$ cat src/rtl/lfsr_rr_sched.sv
// Round-robin scheduler sharing one external 16-bit LFSR among NREQ requesters.
// Define LFSR_RR_SCHED_FIXED_PRIO_EN for fixed (lowest-index-wins) priority instead of round-robin.
module lfsr_rr_sched #(
    parameter int NREQ  = 4,
    parameter int STEPS = 16
) (
    input  logic            clk,
    input  logic            reset,
    input  logic [NREQ-1:0] req,
    input  logic            reseed,
    input  logic [15:0]     lfsr_out16,
    output logic            lfsr_enable,
    output logic            lfsr_reset,
    output logic [NREQ-1:0] gnt,
    output logic [15:0]     rnd_data,
    output logic            rnd_valid,
    output logic            busy
);

    localparam int PW = (NREQ > 1) ? $clog2(NREQ) : 1;

    // state     | meaning
    // S_INIT    | one-cycle lfsr_reset pulse, clears pending reseed
    // S_IDLE    | honour pending reseed, else arbitrate requests
    // S_STEP    | lfsr_enable high for STEPS cycles
    // S_CAPTURE | sample lfsr_out16 into rnd_data
    // S_DELIVER | rnd_valid high, grant released on exit
    typedef enum logic [2:0] {
        S_INIT,
        S_IDLE,
        S_STEP,
        S_CAPTURE,
        S_DELIVER
    } state_t;

    state_t          state;
    logic            reseed_pend;
    logic [7:0]      step_cnt;
    logic [PW-1:0]   win_idx;
    logic            win_found;

`ifdef LFSR_RR_SCHED_FIXED_PRIO_EN
    always_comb begin
        win_idx   = '0;
        win_found = 1'b0;
        for (int i = NREQ - 1; i >= 0; i--) begin
            if (req[i]) begin
                win_idx   = PW'(i);
                win_found = 1'b1;
            end
        end
    end
`else
    logic [PW-1:0] ptr;

    // Second pass overrides the first: lowest index above ptr wins, else wrap to lowest overall.
    always_comb begin
        win_idx   = '0;
        win_found = 1'b0;
        for (int i = NREQ - 1; i >= 0; i--) begin
            if (req[i] && (PW'(i) <= ptr)) begin
                win_idx   = PW'(i);
                win_found = 1'b1;
            end
        end
        for (int i = NREQ - 1; i >= 0; i--) begin
            if (req[i] && (PW'(i) > ptr)) begin
                win_idx   = PW'(i);
                win_found = 1'b1;
            end
        end
    end
`endif

    always_ff @(posedge clk or negedge reset) begin
        if (!reset) begin
            state       <= S_INIT;
            gnt         <= '0;
            rnd_data    <= 16'h0000;
            rnd_valid   <= 1'b0;
            lfsr_enable <= 1'b0;
            lfsr_reset  <= 1'b0;
            busy        <= 1'b1;
            reseed_pend <= 1'b0;
            step_cnt    <= '0;
`ifndef LFSR_RR_SCHED_FIXED_PRIO_EN
            ptr         <= PW'(NREQ - 1);
`endif
        end else begin
            if (reseed) begin
                reseed_pend <= 1'b1;
            end
            case (state)
                // Out of async reset lfsr_reset is still low, so INIT spends one extra
                // cycle raising it; entered from IDLE it is already high and exits at once.
                S_INIT: begin
                    if (!lfsr_reset) begin
                        lfsr_reset <= 1'b1;
                    end else begin
                        lfsr_reset  <= 1'b0;
                        reseed_pend <= reseed;
                        busy        <= 1'b0;
                        state       <= S_IDLE;
                    end
                end
                S_IDLE: begin
                    if (reseed_pend || reseed) begin
                        lfsr_reset <= 1'b1;
                        busy       <= 1'b1;
                        state      <= S_INIT;
                    end else if (win_found) begin
                        gnt         <= NREQ'(1) << win_idx;
`ifndef LFSR_RR_SCHED_FIXED_PRIO_EN
                        ptr         <= win_idx;
`endif
                        step_cnt    <= 8'(STEPS - 1);
                        lfsr_enable <= 1'b1;
                        busy        <= 1'b1;
                        state       <= S_STEP;
                    end
                end
                S_STEP: begin
                    if (step_cnt == 8'd0) begin
                        lfsr_enable <= 1'b0;
                        state       <= S_CAPTURE;
                    end else begin
                        step_cnt <= step_cnt - 8'd1;
                    end
                end
                S_CAPTURE: begin
                    rnd_data  <= lfsr_out16;
                    rnd_valid <= 1'b1;
                    state     <= S_DELIVER;
                end
                S_DELIVER: begin
                    rnd_valid <= 1'b0;
                    gnt       <= '0;
                    busy      <= 1'b0;
                    state     <= S_IDLE;
                end
                default: begin
                    state <= S_INIT;
                end
            endcase
        end
    end

endmodule
$ cat config.mk
export PLATFORM = asap7
export DESIGN_NAME = lfsr_rr_sched
export DESIGN_NICKNAME = d
export VERILOG_FILES = /design/src/rtl/lfsr_rr_sched.sv
export SDC_FILE = /design/constraint.sdc
export NUM_CORES = 1
export LEC_CHECK = 0
export BUFFER_PORTS_ARGS = -buffer_cell BUFx2_ASAP7_75t_R
export CAP_MARGIN = 20
export CORE_MARGIN = 2.5
export CORE_UTILIZATION = 46
export CORNER = WC
export DETAILED_ROUTE_END_ITERATION = 6
export PLACE_DENSITY = 0.7
export SETUP_SLACK_MARGIN = 30.0
export SLEW_MARGIN = 25
export SYNTH_ARGS = -nofsm -noshare
export SYNTH_HDL_FRONTEND = slang
export SYNTH_SLANG_ARGS = --single-unit
export TNS_END_PERCENT = 50
$ cat constraint.sdc
# times in ps, capacitances in fF
create_clock -name clk -period 555 [get_ports clk]
set_input_delay 138.75 -clock clk [delete_from_list [all_inputs] [get_ports clk]]
set_output_delay 138.75 -clock clk [all_outputs]
set_load 1 [all_outputs]
==> results of run 1 <==
## cells by family (layout without fill, tap and decap cells)
group | count (synthesis) | count (layout) | synth area share
AOI/OAI and AO/OA | 56 | 56 | 0.202
buffers and inverters | 47 | 95 | 0.0916
DFF | 38 | 38 | 0.514
other | 1 | 38 | 0.00156
and+or+nand+nor | 56 | 56 | 0.191
## per-layer routing
metal  global-route usage  vias to the layer above  part of all wire
M3                 0.0760                      122              0.44
M5                 0.0101                        0             0.028
M4                 0.0356                       20              0.17
M1                      -                      770                 -
M7                      0                        -                 0
M6                      0                        0                 0
M2                 0.0833                     1062              0.36
## cells in the mapped netlist, drive strengths merged
cell,number
NAND2,7
OR3,7
DFFASRHQN,38
AND4,2
INV,40
AOI211,1
AND3,6
NOR3,1
NOR2,6
OR2,7
BUF,7
TIEHI,1
OA21,9
AO221,1
OA211,2
AND2,17
AOI21,4
OR4,2
AO32,5
NAND3,1
AO22,1
AO21,29
OAI21,4
## worst register-to-register path: cells and delay by family (launching register included)
kind	cells	stage delay, ps
simple gates	2	131
compound gates	2	119
buf+inv	1	41
flops	1	122
## power by group
part | switching, uW | internal (uW) | total, uW | leakage (uW)
sequential | 18.5 | 97.8 | 116 | 0.0873
combinational | 57.7 | 60.6 | 119 | 0.234
clock | 21.0 | 13.2 | 34.2 | 0.0101
total | 97.2 | 172 | 269 | 0.331
## how the worst min path moves through the flow
stage / startpoint / to / slack (ps) / depth (start not counted)
6_report: reset / gnt[2] / 76 / 1
3_5_place_dp: step_cnt[7] / step_cnt[7] / 91 / 1
3_3_place_gp: step_cnt[7] / step_cnt[7] / 93 / 1
5_1_grt: reseed / reseed_pend / 76 / 2
2_1_floorplan: step_cnt[7] / step_cnt[7] / 87 / 1
4_1_cts: reset / gnt[1] / 78 / 1
## per-stage QoR
step	worst slack, ps	std cells	total power [uW]	util	hold WS (ps)
final	116	339	269	0.592	76.3
after global routing	95.6	339	283	0.592	76.5
after CTS	117	339	272	0.592	77.7
after detailed placement	117	331	239	0.581	91.5
after global placement	116	331	238	0.580	92.5
after floorplan	148	235	210	-	86.5
## flip-flops by register name, summed over array words and instances, names as in the netlist
| signal | flops |
|---|---|
| ptr | 2 |
| lfsr_reset | 1 |
| state | 3 |
| busy | 1 |
| rnd_data | 16 |
| rnd_valid | 1 |
| gnt | 4 |
| reseed_pend | 1 |
| lfsr_enable | 1 |
| step_cnt | 8 |
## layout make-up
type | count | area share
clock buffer | 6 | 0.0156
clock inverter | 2 | 0.00422
inverter | 40 | 0.0510
multi-input combinational | 112 | 0.318
sequential | 38 | 0.417
tap | 56 | 0.0472
tie | 38 | 0.0481
timing repair buffer | 47 | 0.0995
==> impl.org, run 1 <==
** Detailed routing
- Routed length on M3 :: 238 um
- In this run, the number of DRC markers left after iteration 0 of detailed routing was 46.
- Routed via count divided by cell count :: 5.82
- For this block, wires on M2 add up to 194 um.
- For this run, the detailed router's first-pass iteration total came to 3.
- Vias post-DR :: 1974
- Once detail routing completed, the nets flagged for antenna violations numbered 0.
- Dividing the detail-routed wire length by the instance count gives 1.59 um.
- Detailed routing placed a total of 91 um of wire on M4.
- DRC violation count after routing :: 0
- Total wire length :: 540 um

** Timing
- Hold Fails Final Rpt :: 0
- In this run the tightest slew margin relative to its limit is 0.454.
- Transition time at the pin with the least slew margin :: 175 ps
- Unrepaired setup endpoints after global routing :: no
- Summed over all failing endpoints, the final setup total negative slack is 0 ps.
- Post-route minimum period :: 439 ps
- FMAX :: 2.28 GHz
- Final Slew Violations :: 0
- Of the available clock period, the critical path in the final layout requires 0.791.
- Setup violators final :: 0
- Clock Skew :: 8.15 ps

** Die
- The die is 12.8 um wide.
- Number of primary I/O pins :: 47
- Row cnt :: 28
- From bottom edge to top edge, the die measures 12.8 um.
- The initial utilization of the core area, before any placement, comes to 0.480.
- Area enclosed by the die boundary :: 164 sq um
- The core region is 58.4 sq um.

** Clock network
- Once the clock tree was built, the resizer swapped 0 gates to a different size.
- Reg clk slew, reported paths :: 56 ps
- Counting the buffers created by CTS gives 5.
- In this run the post-CTS setup repair buffer count came out at 0.
- Clock Root Buffer :: BUFx2
- Number of buffers between clock root and the deepest sink :: 2
- Clock latency on the worst-skew pair, taken at its later pin, is 80 ps.
- Hold buffer count at CTS :: 0
- Total number of H-tree levels :: 2
- CTS tree :: built
- Clock sink total :: 38

** Critical path
- The largest single stage delay on the critical path is 122 ps.
- Logic depth of the worst setup path including buffers :: 5
- Data on the critical path arrives at its endpoint at 492 ps.
- Required @ worst endpoint :: 608 ps
- Worst-case register-to-register setup slack :: 116 ps
- Category of cells accounting for the largest share of critical-path delay :: simple AND/OR/NAND/NOR gates
- Endpoint class of the critical path :: flop
- Along the worst path, the maximum fanout reaches 8.
- The setup path with the least slack is of type reg -> reg.
- The worst setup path is launched from a flop.
- R2R Path End :: step_cnt[0]
- The most critical setup path has its startpoint at state[0].
- Following the worst setup path forward leads to its endpoint at step_cnt[0].
- In this run the critical register-to-register path is launched from state[0].
- Cells along the critical path :: INVx1 -> OR3x1 -> AO21x1 -> NAND2x1 -> OA21x2
- Buffers & Inverters on Critical Path :: 1
- The worst register-to-register path has a depth of 5.
- Slowest CP cell :: DFFASRHQNx1

** Cells and area
- Share of layout cells above drive strength 1 :: 0.329
- The top cell types in the final layout, fill and taps aside, are BUFx2, INVx1, DFFASRHQNx1, TIEHIx1, AO21x1.
- In the final layout, the multi-input gates occupy 11.0 sq um.
- Most common library cell in the layout ignoring fill and taps :: BUFx2
- The filler cells instantiated in the layout total 337.
- Relative to the synthesized area, the layout overhead comes to 23.5%.
- Summing all flip-flop and latch instances after layout gives 14.4 sq um.
- After routing the design area is 34.6 sq um.
- Number of diodes :: 0
- Post-layout net count :: 305

** Placement
- Number of port buffers :: 46
- Instance area at placement :: 33.9 sq um
- Dpl hpwl :: 431 um
- GP Congestion :: 0.524

** Global route
- Number of global-route vias before repair :: 1885
- Entering global routing, the biggest net connects 39 pins.
- The total overflow left after global routing is 0.
- The first global-routing pass estimated 896 um of wire.
- In the global route stage, overall resource usage came out at 0.0416.

** Yosys
- The netlist uses 31 different library cells.
- Gate count of the mapped netlist :: 198
- For this run, the number of Yosys warnings is 1.
- Synthesis inferred 38 register bits.
- The cell area that synthesis handed to floorplanning was 28.0 sq um.
- Average footprint of a synthesized cell :: 0.141 sq um
- Sequential element share of the synthesized area :: 0.514
- By area the synthesized netlist is led by DFFASRHQNx1, AO21x1, INVx1.
- Share of Yosys cell area claimed by the top area cell type :: 0.514
- Area leader, netlist :: DFFASRHQNx1

** Worst hold path
- Class of the tightest hold or removal check :: in -> async

** Power and ir drop
- The analysis attributes to cell leakage a power of 0.331 uW.
- Dividing total power by cell area gives a power density of 7780 nW/um^2.
- VDD IR max :: 1.65 mV

** Run
- Across the run, the number of max-cap violations was 0.

** Outcome
- The run finished with clean final reports.
No activity file was read; power rests on OpenSTA's default activity.
==> inputs of run 2 (changes only) <==
--- a/config.mk
+++ b/config.mk
@@ -5,6 +5,7 @@
 export SDC_FILE = /design/constraint.sdc
 export NUM_CORES = 1
 export LEC_CHECK = 0
+export ABC_AREA = 1
 export BUFFER_PORTS_ARGS = -buffer_cell BUFx2_ASAP7_75t_R
 export CAP_MARGIN = 20
 export CORE_MARGIN = 2.5
==> constraint.sdc (replaced) <==
# times in ps, capacitances in fF
create_clock -name clk -period 417 [get_ports clk]
set_input_delay 104.25 -clock clk [delete_from_list [all_inputs] [get_ports clk]]
set_output_delay 104.25 -clock clk [all_outputs]
set_load 1 [all_outputs]
==> impl.org, run 2 <==
** Detailed routing
- Number of routed nets with antenna violations :: 0
- After detailed routing, the wire length on M2 is 192 um.
- Routed WL per cell :: 1.48 um
- Count of TritonRoute iterations in the first routing pass :: 4
- DRC violation count after routing :: 0
- Wire segments on M3 add up to 258 um in the final route.
- Across all layers, the routed design uses 1977 vias.
- After the first detailed-routing iteration, the DRC count stood at 39.
- Routed via count divided by cell count :: 5.31
- Summed over all nets, wire length on M4 after detailed routing comes to 45 um.
- For this block, the routed nets add up to 549 um of wire.

** Clock network
- Counting along the longest clock path gives a buffer depth of 2.
- Clock latency reported for the late side of the worst-skew pair :: 78 ps
- CTS tree :: built
- Num CTS Buffers :: 5
- Reg clk slew, reported paths :: 54 ps
- The cell sitting at the root of the clock tree is a BUFx2.
- For this design, the sink count on the clock tree is 38.
- The clock tree synthesis step divided the H-tree into 2 levels.

** Placement
- Dpl hpwl :: 453 um
- Worst setup slack after placement :: 20.3 ps
- The congestion estimate from routability-driven global placement came to 0.533.
- Number of port buffers :: 46
- Instance area at placement :: 36.6 sq um

** Timing
- Final Slew Violations :: 0
- The routed design could run at a clock period as short as 375 ps.
- Worst-case headroom to the max-slew limit :: 0.602
- Aggregate negative setup slack :: 0 ps
- Of the available clock period, the critical path in the final layout requires 0.900.
- Hold is met by 30.8 ps.
- FMAX :: 2.67 GHz
- Setup violators final :: 0
- Hold Fails Final Rpt :: 0
- Clock Skew :: 8.91 ps
- Unrepaired setup endpoints after global routing :: yes
- Transition time at the pin with the least slew margin :: 127 ps
- Final worst-path setup slack :: 41.8 ps

** Cells and area
- Area of combinational cells with multiple inputs :: 12.8 sq um
- In the final layout, flip-flops and latches occupy 14.4 sq um.
- Layout overhead on the synthesized area :: 28.4%
- Largest regs :: rnd_data: 16 flops, step_cnt: 8 flops, gnt: 4 flops
- Most common library cell in the layout ignoring fill and taps :: BUFx2
- The register with the most flip-flops in the layout has 16 of them.
- Share of layout cells above drive strength 1 :: 0.325
- Cell area after layout :: 38.2 sq um
- The register with the most flip-flops in the final layout is rnd_data.
- 0 antenna diodes ended up in the layout.
- Fill cells :: 358
- Measured on the finished design, the core utilization comes to 0.611.
- Leaving out fill and tap cells, the most frequent cells in the layout are BUFx2, INVx1, DFFASRHQNx1, TIEHIx1.
- In the final design database the tool counted 337 nets.

** Critical path
- Capturing element of the worst setup path :: step_cnt[5]
- The worst setup path is launched from a flop.
- Cells along the critical path :: NAND2x2 -> NOR3x2 -> NAND3x2 -> NOR2x2 -> AOI21x1 -> NAND2x1 -> OAI21x1
- The setup path with the least slack is of type reg -> reg.
- R2R Path End :: step_cnt[5]
- Number of cells on the worst reg-to-reg path :: 7
- For the worst setup path, the data arrival time is 425 ps.
- Setup slack on the worst reg-to-reg path comes out at 42 ps.
- Slowest CP cell :: DFFASRHQNx1
- In this design, the stage delay of the slowest critical-path cell is 116 ps.
- In this run the worst path has a maximum fanout of 5.
- Worst reg2reg startpoint :: step_cnt[1]
- Required @ worst endpoint :: 466 ps
- Startpoint of the most critical setup path :: step_cnt[1]
- Endpoint class of the critical path :: flop

** Yosys
- The synthesized design spends more area on one cell type than any other, namely DFFASRHQNx1.
- After synthesis the netlist holds a flip-flop and latch count of 38.
- Count of cell types in the netlist :: 31
- Share of flip-flops with an asynchronous set or reset after synthesis :: 1.00
- In the synthesized netlist, the cells that appear most often are INVx1, DFFASRHQNx1, AO21x1, NOR2x1, OAI21x1.
- Adder-cell share of the synthesized area :: 0
- For this run, the number of Yosys warnings is 1.
- Post-synthesis xor/xnor area fraction :: 0.0162
- After synthesis, the cell types taking the most area are DFFASRHQNx1, AO21x1, NOR2x1.
- Top FF cell, synth :: DFFASRHQNx1
- The cell area that synthesis handed to floorplanning was 29.8 sq um.
- By instance count, the leading cell after synthesis is INVx1.
- Average footprint of a synthesized cell :: 0.142 sq um
- By area, the combinational part of the netlist is dominated by simple AND/OR/NAND/NOR gates.
- In the synthesized netlist, the number of instances is 210.
- The share of synthesized area in the top cell type comes to 0.484.
- Of the total synthesized cell area, the portion taken by AND, OR, NAND and NOR gates is 0.216.
- Complex-gate fraction of the synthesized area :: 0.198
- Of the synthesized area, sequential elements account for 0.484.

** Global route
- Overflow left after global routing :: 0
- Entering global routing, the biggest net connects 35 pins.
- GRT Total Usage :: 0.0412
- The number of global-route vias before repair is 1821.
- First-pass GRT wire length :: 906 um

** Power and ir drop
- Power density over the cells :: 10700 nW/um^2
- Summed over all cells, the static leakage comes to 0.372 uW.
- VDD IR max :: 2.26 mV

** Die
- The floorplan has 29 rows.
- For this design the top-level I/O count stands at 47.
- Initial Utilization :: 0.476
- Die Wd :: 13.0 um
- The floorplan step defined a die boundary enclosing 170 sq um.
- From bottom edge to top edge, the die measures 13.0 um.
- The floorplan step defined a core boundary enclosing 62.6 sq um.

** Outcome
- The flow ran to the end, and the final reports show no timing, DRC or antenna violations.

** Worst hold path
- Class of the tightest hold or removal check :: in -> async

** Run
- The tool flagged a number of max-cap violations equal to 0.
[run 2: cell types whose count changed in the layout (fill, tap and decap cells not counted), moves of 5 or more]
cell | before | now
NOR2x1 | 5 | 23
AO32x1 | 5 | 0
NAND2x1 | 6 | 15
AND2x2 | 17 | 4
AO21x1 | 29 | 23
BUFx2 | 51 | 66
OR3x1 | 7 | 1
OAI21x1 | 4 | 16
[run 2: cells by family (layout without fill, tap and decap cells)]
group,count (synthesis),after routing
AOI/OAI and AO/OA,56,56
xor gates and xnor gates,3,3
buffers and inverters,50,117
DFF,38,38
other,1,38
and+or+nand+nor,62,62
[run 2: stage by stage]
stage / cells / total power [uW]
6_report: 372 / 408
5_1_grt: 372 / 430
4_1_cts: 363 / 408
3_5_place_dp: 354 / 356
3_3_place_gp: 354 / 355
2_1_floorplan: 247 / 307
[run 2: power breakdown]
part | internal [uW] | switching, uW | leakage, uW
Combinational | 96.4 | 96.6 | 0.268
Clock | 25.3 | 26.0 | 0.0132
Sequential | 133 | 30.0 | 0.0908
Total | 255 | 153 | 0.372
[run 2: final cells by class]
type,instances,area share
multi-input combinational,121,0.335
timing repair buffer,64,0.124
clock buffer,7,0.0202
inverter,46,0.0564
tap,58,0.0442
sequential,38,0.377
tie,38,0.0435
[run 2: how the worst min path moves through the flow]
| stage | start | end | slack (ps) |
|---|---|---|---|
| floorplan | reset | busy | 61 |
| global route | reset | rnd_data[15] | 27 |
| global placement | ptr[0] | ptr[0] | 84 |
| CTS | reset | rnd_data[15] | 29 |
| finish | reset | rnd_data[15] | 31 |
| detailed placement | ptr[0] | ptr[0] | 83 |
[run 2: critical path: cells and delay by family (launching register included)]
kind	cells	cell delay, ps
simple gates	5	170
flops	1	116
compound gates	2	62
[run 2: timing repair]
item / 4_1_cts / 5_1_grt
setup endpoints to repair: 7 / 11
setup buffers: 2 / 9
resized for setup: 0 / 1
hold buffers: 0 / 0
pin swaps: 0 / 7
[run 2: layer usage]
metal / vias up / GRT usage / share of wire
M1: 818 / - / -
M2: 1037 / 0.0823 / 0.35
M3: 78 / 0.0783 / 0.47
M4: 42 / 0.0197 / 0.082
M5: 2 / 0.0218 / 0.097
M6: 0 / 0 / 0
M7: - / 0 / 0
==> inputs of run 3 (changes only) <==
--- a/config.mk
+++ b/config.mk
@@ -5,12 +5,12 @@
 export SDC_FILE = /design/constraint.sdc
 export NUM_CORES = 1
 export LEC_CHECK = 0
-export ABC_AREA = 1
 export BUFFER_PORTS_ARGS = -buffer_cell BUFx2_ASAP7_75t_R
 export CAP_MARGIN = 20
 export CORE_MARGIN = 2.5
 export CORE_UTILIZATION = 46
 export CORNER = WC
+export CTS_CLUSTER_SIZE = 30
 export DETAILED_ROUTE_END_ITERATION = 6
 export PLACE_DENSITY = 0.7
 export SETUP_SLACK_MARGIN = 30.0
==> impl.org, run 3 (same netlist as run 1, synthesis figures left out) <==
** Outcome
- The run finished with clean final reports.

** Detailed routing
- Once detail routing completed, the nets flagged for antenna violations numbered 0.
- Wire length the detailed router placed on M2 :: 191 um
- Routed M4 length :: 89 um
- Routed length on M3 :: 239 um
- DRC violation count after routing :: 0
- Vias post-DR :: 2009
- In the routed layout, each cell is associated on average with a via count of 5.66.
- Routed WL per cell :: 1.54 um
- The final layout contains routed wiring with a total length of 546 um.
- For this block, the initial DRC count from the detailed router was 86.
- Count of TritonRoute iterations in the first routing pass :: 4

** Placement
- After legalization and detailed placement, the total HPWL measured 445 um.
- At the end of routability-driven placement, the weighted congestion stood at 0.530.
- Post-placement cell count :: 345
- Number of port buffers :: 46
- Timing analysis after detailed placement gives a worst setup slack of 21.8 ps.

** Critical path
- Cells along the critical path :: NAND2x2 -> OR4x1 -> BUFx2 -> NOR2x1 -> AND2x2 -> AO32x1
- STA classifies the critical path startpoint as a flop.
- Worst Path Class, Setup :: reg -> reg
- The slowest stage of the critical path belongs to the cell DFFASRHQNx1.
- For the worst setup path, the data arrival time is 434 ps.
- Together, buffers and inverters on the worst path number 1.
- Category of cells accounting for the largest share of critical-path delay :: simple AND/OR/NAND/NOR gates
- The largest single stage delay on the critical path is 125 ps.
- CP Max Fanout :: 5
- Endpoint class of the critical path :: flop
- Required @ worst endpoint :: 469 ps

** Power and ir drop
- VDD sags by at most 2.26 mV.
- Power density over the cells :: 10300 nW/um^2
- Leak pwr :: 0.353 uW

** Cells and area
- More flip-flops sit in one register than any other, and that register is rnd_data.
- The largest registers in the layout are rnd_data: 16 flops, step_cnt: 8 flops, gnt: 4 flops.
- Number of diodes :: 0
- Area of combinational cells with multiple inputs :: 11.1 sq um
- Post-layout net count :: 322
- The library cell used most frequently in the layout, excluding fill and tap cells, is BUFx2.
- Register Area :: 14.4 sq um
- The library cells used most frequently in the layout, excluding fill and tap cells, are BUFx2, INVx1, DFFASRHQNx1, TIEHIx1, AO21x1.
- The register with the most flip-flops in the layout has 16 of them.
- Layout overhead on the synthesized area :: 27.6%
- Fill cells :: 328
- Non-filler cells in the finished layout :: 355
- In the final layout, the share of cells above drive strength 1 is 0.371.

** Timing
- Final worst-path setup slack :: 35.4 ps
- Aggregate negative setup slack :: 0 ps
- The max-slew violation count came to 0.
- Hold timing on the final database bottoms out at a slack of 28.9 ps.
- Setup repair after global routing could not meet its margin everywhere.
- Clock Skew :: 8.49 ps
- Setup violations remaining at the end of the flow were counted as 0.
- Post-route minimum period :: 382 ps
- In the finished design, the share of the clock period the worst path needs comes to 0.915.
- FMAX :: 2.62 GHz
- In this run the tightest slew margin relative to its limit is 0.626.
- At the pin with the least slew margin, the transition time is 120 ps.
- Hold Fails Final Rpt :: 0

** Clock network
- Num CTS Buffers :: 5
- Total number of H-tree levels :: 2
- Counting every sink on the clock net gives 38.
- CTS tree :: built
- Clock-pin slew was measured on the worst setup and hold paths at 55 ps.
- Clock Root Buffer :: BUFx2
- Clock latency reported for the late side of the worst-skew pair :: 79 ps
- In this run the deepest clock path goes through 2 buffers.

** Global route
- GRT Total Usage :: 0.0416
- Pin count of the biggest net entering global routing :: 19
- The number of global-route vias before repair was 1847.
- The first global-routing pass estimated 880 um of wire.
- For this run the aggregate overflow at the end of global routing stands at 0.

** Die
- The region available for standard cell placement spans 58.4 sq um.
- Die Wd :: 12.8 um
- Row cnt :: 28
- Area enclosed by the die boundary :: 164 sq um
- Initial Utilization :: 0.480
- Number of primary I/O pins :: 47
- The die is 12.8 um tall.

** Worst hold path
- Class of the tightest hold or removal check :: in -> async

** Run
- Count of max-cap constraint violations :: 0
run 3: worst paths after layout:
check / startpoint / endpoint / slack, ps / depth (start not counted)
worst max-delay path: state[1] / gnt[0] / 35 / 6
worst min-delay path: reset / gnt[1] / 29 / 1
worst max register to register: state[1] / gnt[0] / 35 / 6
worst min register to register: step_cnt[7] / step_cnt[7] / 92 / 1
max in group asynchronous: reset / rnd_data[15] / 267 / 2
min in group clk: reseed / reseed_pend / 48 / 2
run 3: report_power, final:
| part | leakage, uW | switching [uW] | internal [uW] |
|---|---|---|---|
| logic | 0.258 | 86.4 | 91.4 |
| clock network | 0.00754 | 27.7 | 11.7 |
| registers | 0.0873 | 19.3 | 130 |
run 3: metal layers:
metal,GRT usage,up-vias,part of all wire
M5,0.0153,0,0.048
M6,0,0,0
M3,0.0710,113,0.44
M2,0.0825,1068,0.35
M1,-,803,-
M7,0,-,0
M4,0.0380,25,0.16
run 3: through the flow:
step	area [sq um]	utilization	total power [uW]
after detailed placement	34.9	0.598	327
after global routing	35.7	0.612	385
final	35.7	0.612	367
after floorplan	29.6	-	279
after CTS	35.7	0.612	370
after global placement	34.9	0.598	326
run 3: cell type report:
class	count	share of cell area
flip-flops and latches	38	0.403
multi-input cells	112	0.310
repair buffers	64	0.131
inverters	40	0.0494
tie cells	38	0.0465
well taps	56	0.0457
clock buffers	5	0.0102
clock inverters	2	0.00490
run 3: timing repair:
item                       4_1_cts  5_1_grt
hold buffers                     0        0
gates resized for setup          1        1
hold endpoints to repair         0        0
setup buffers                    3        0
setup endpoints to repair        3        5
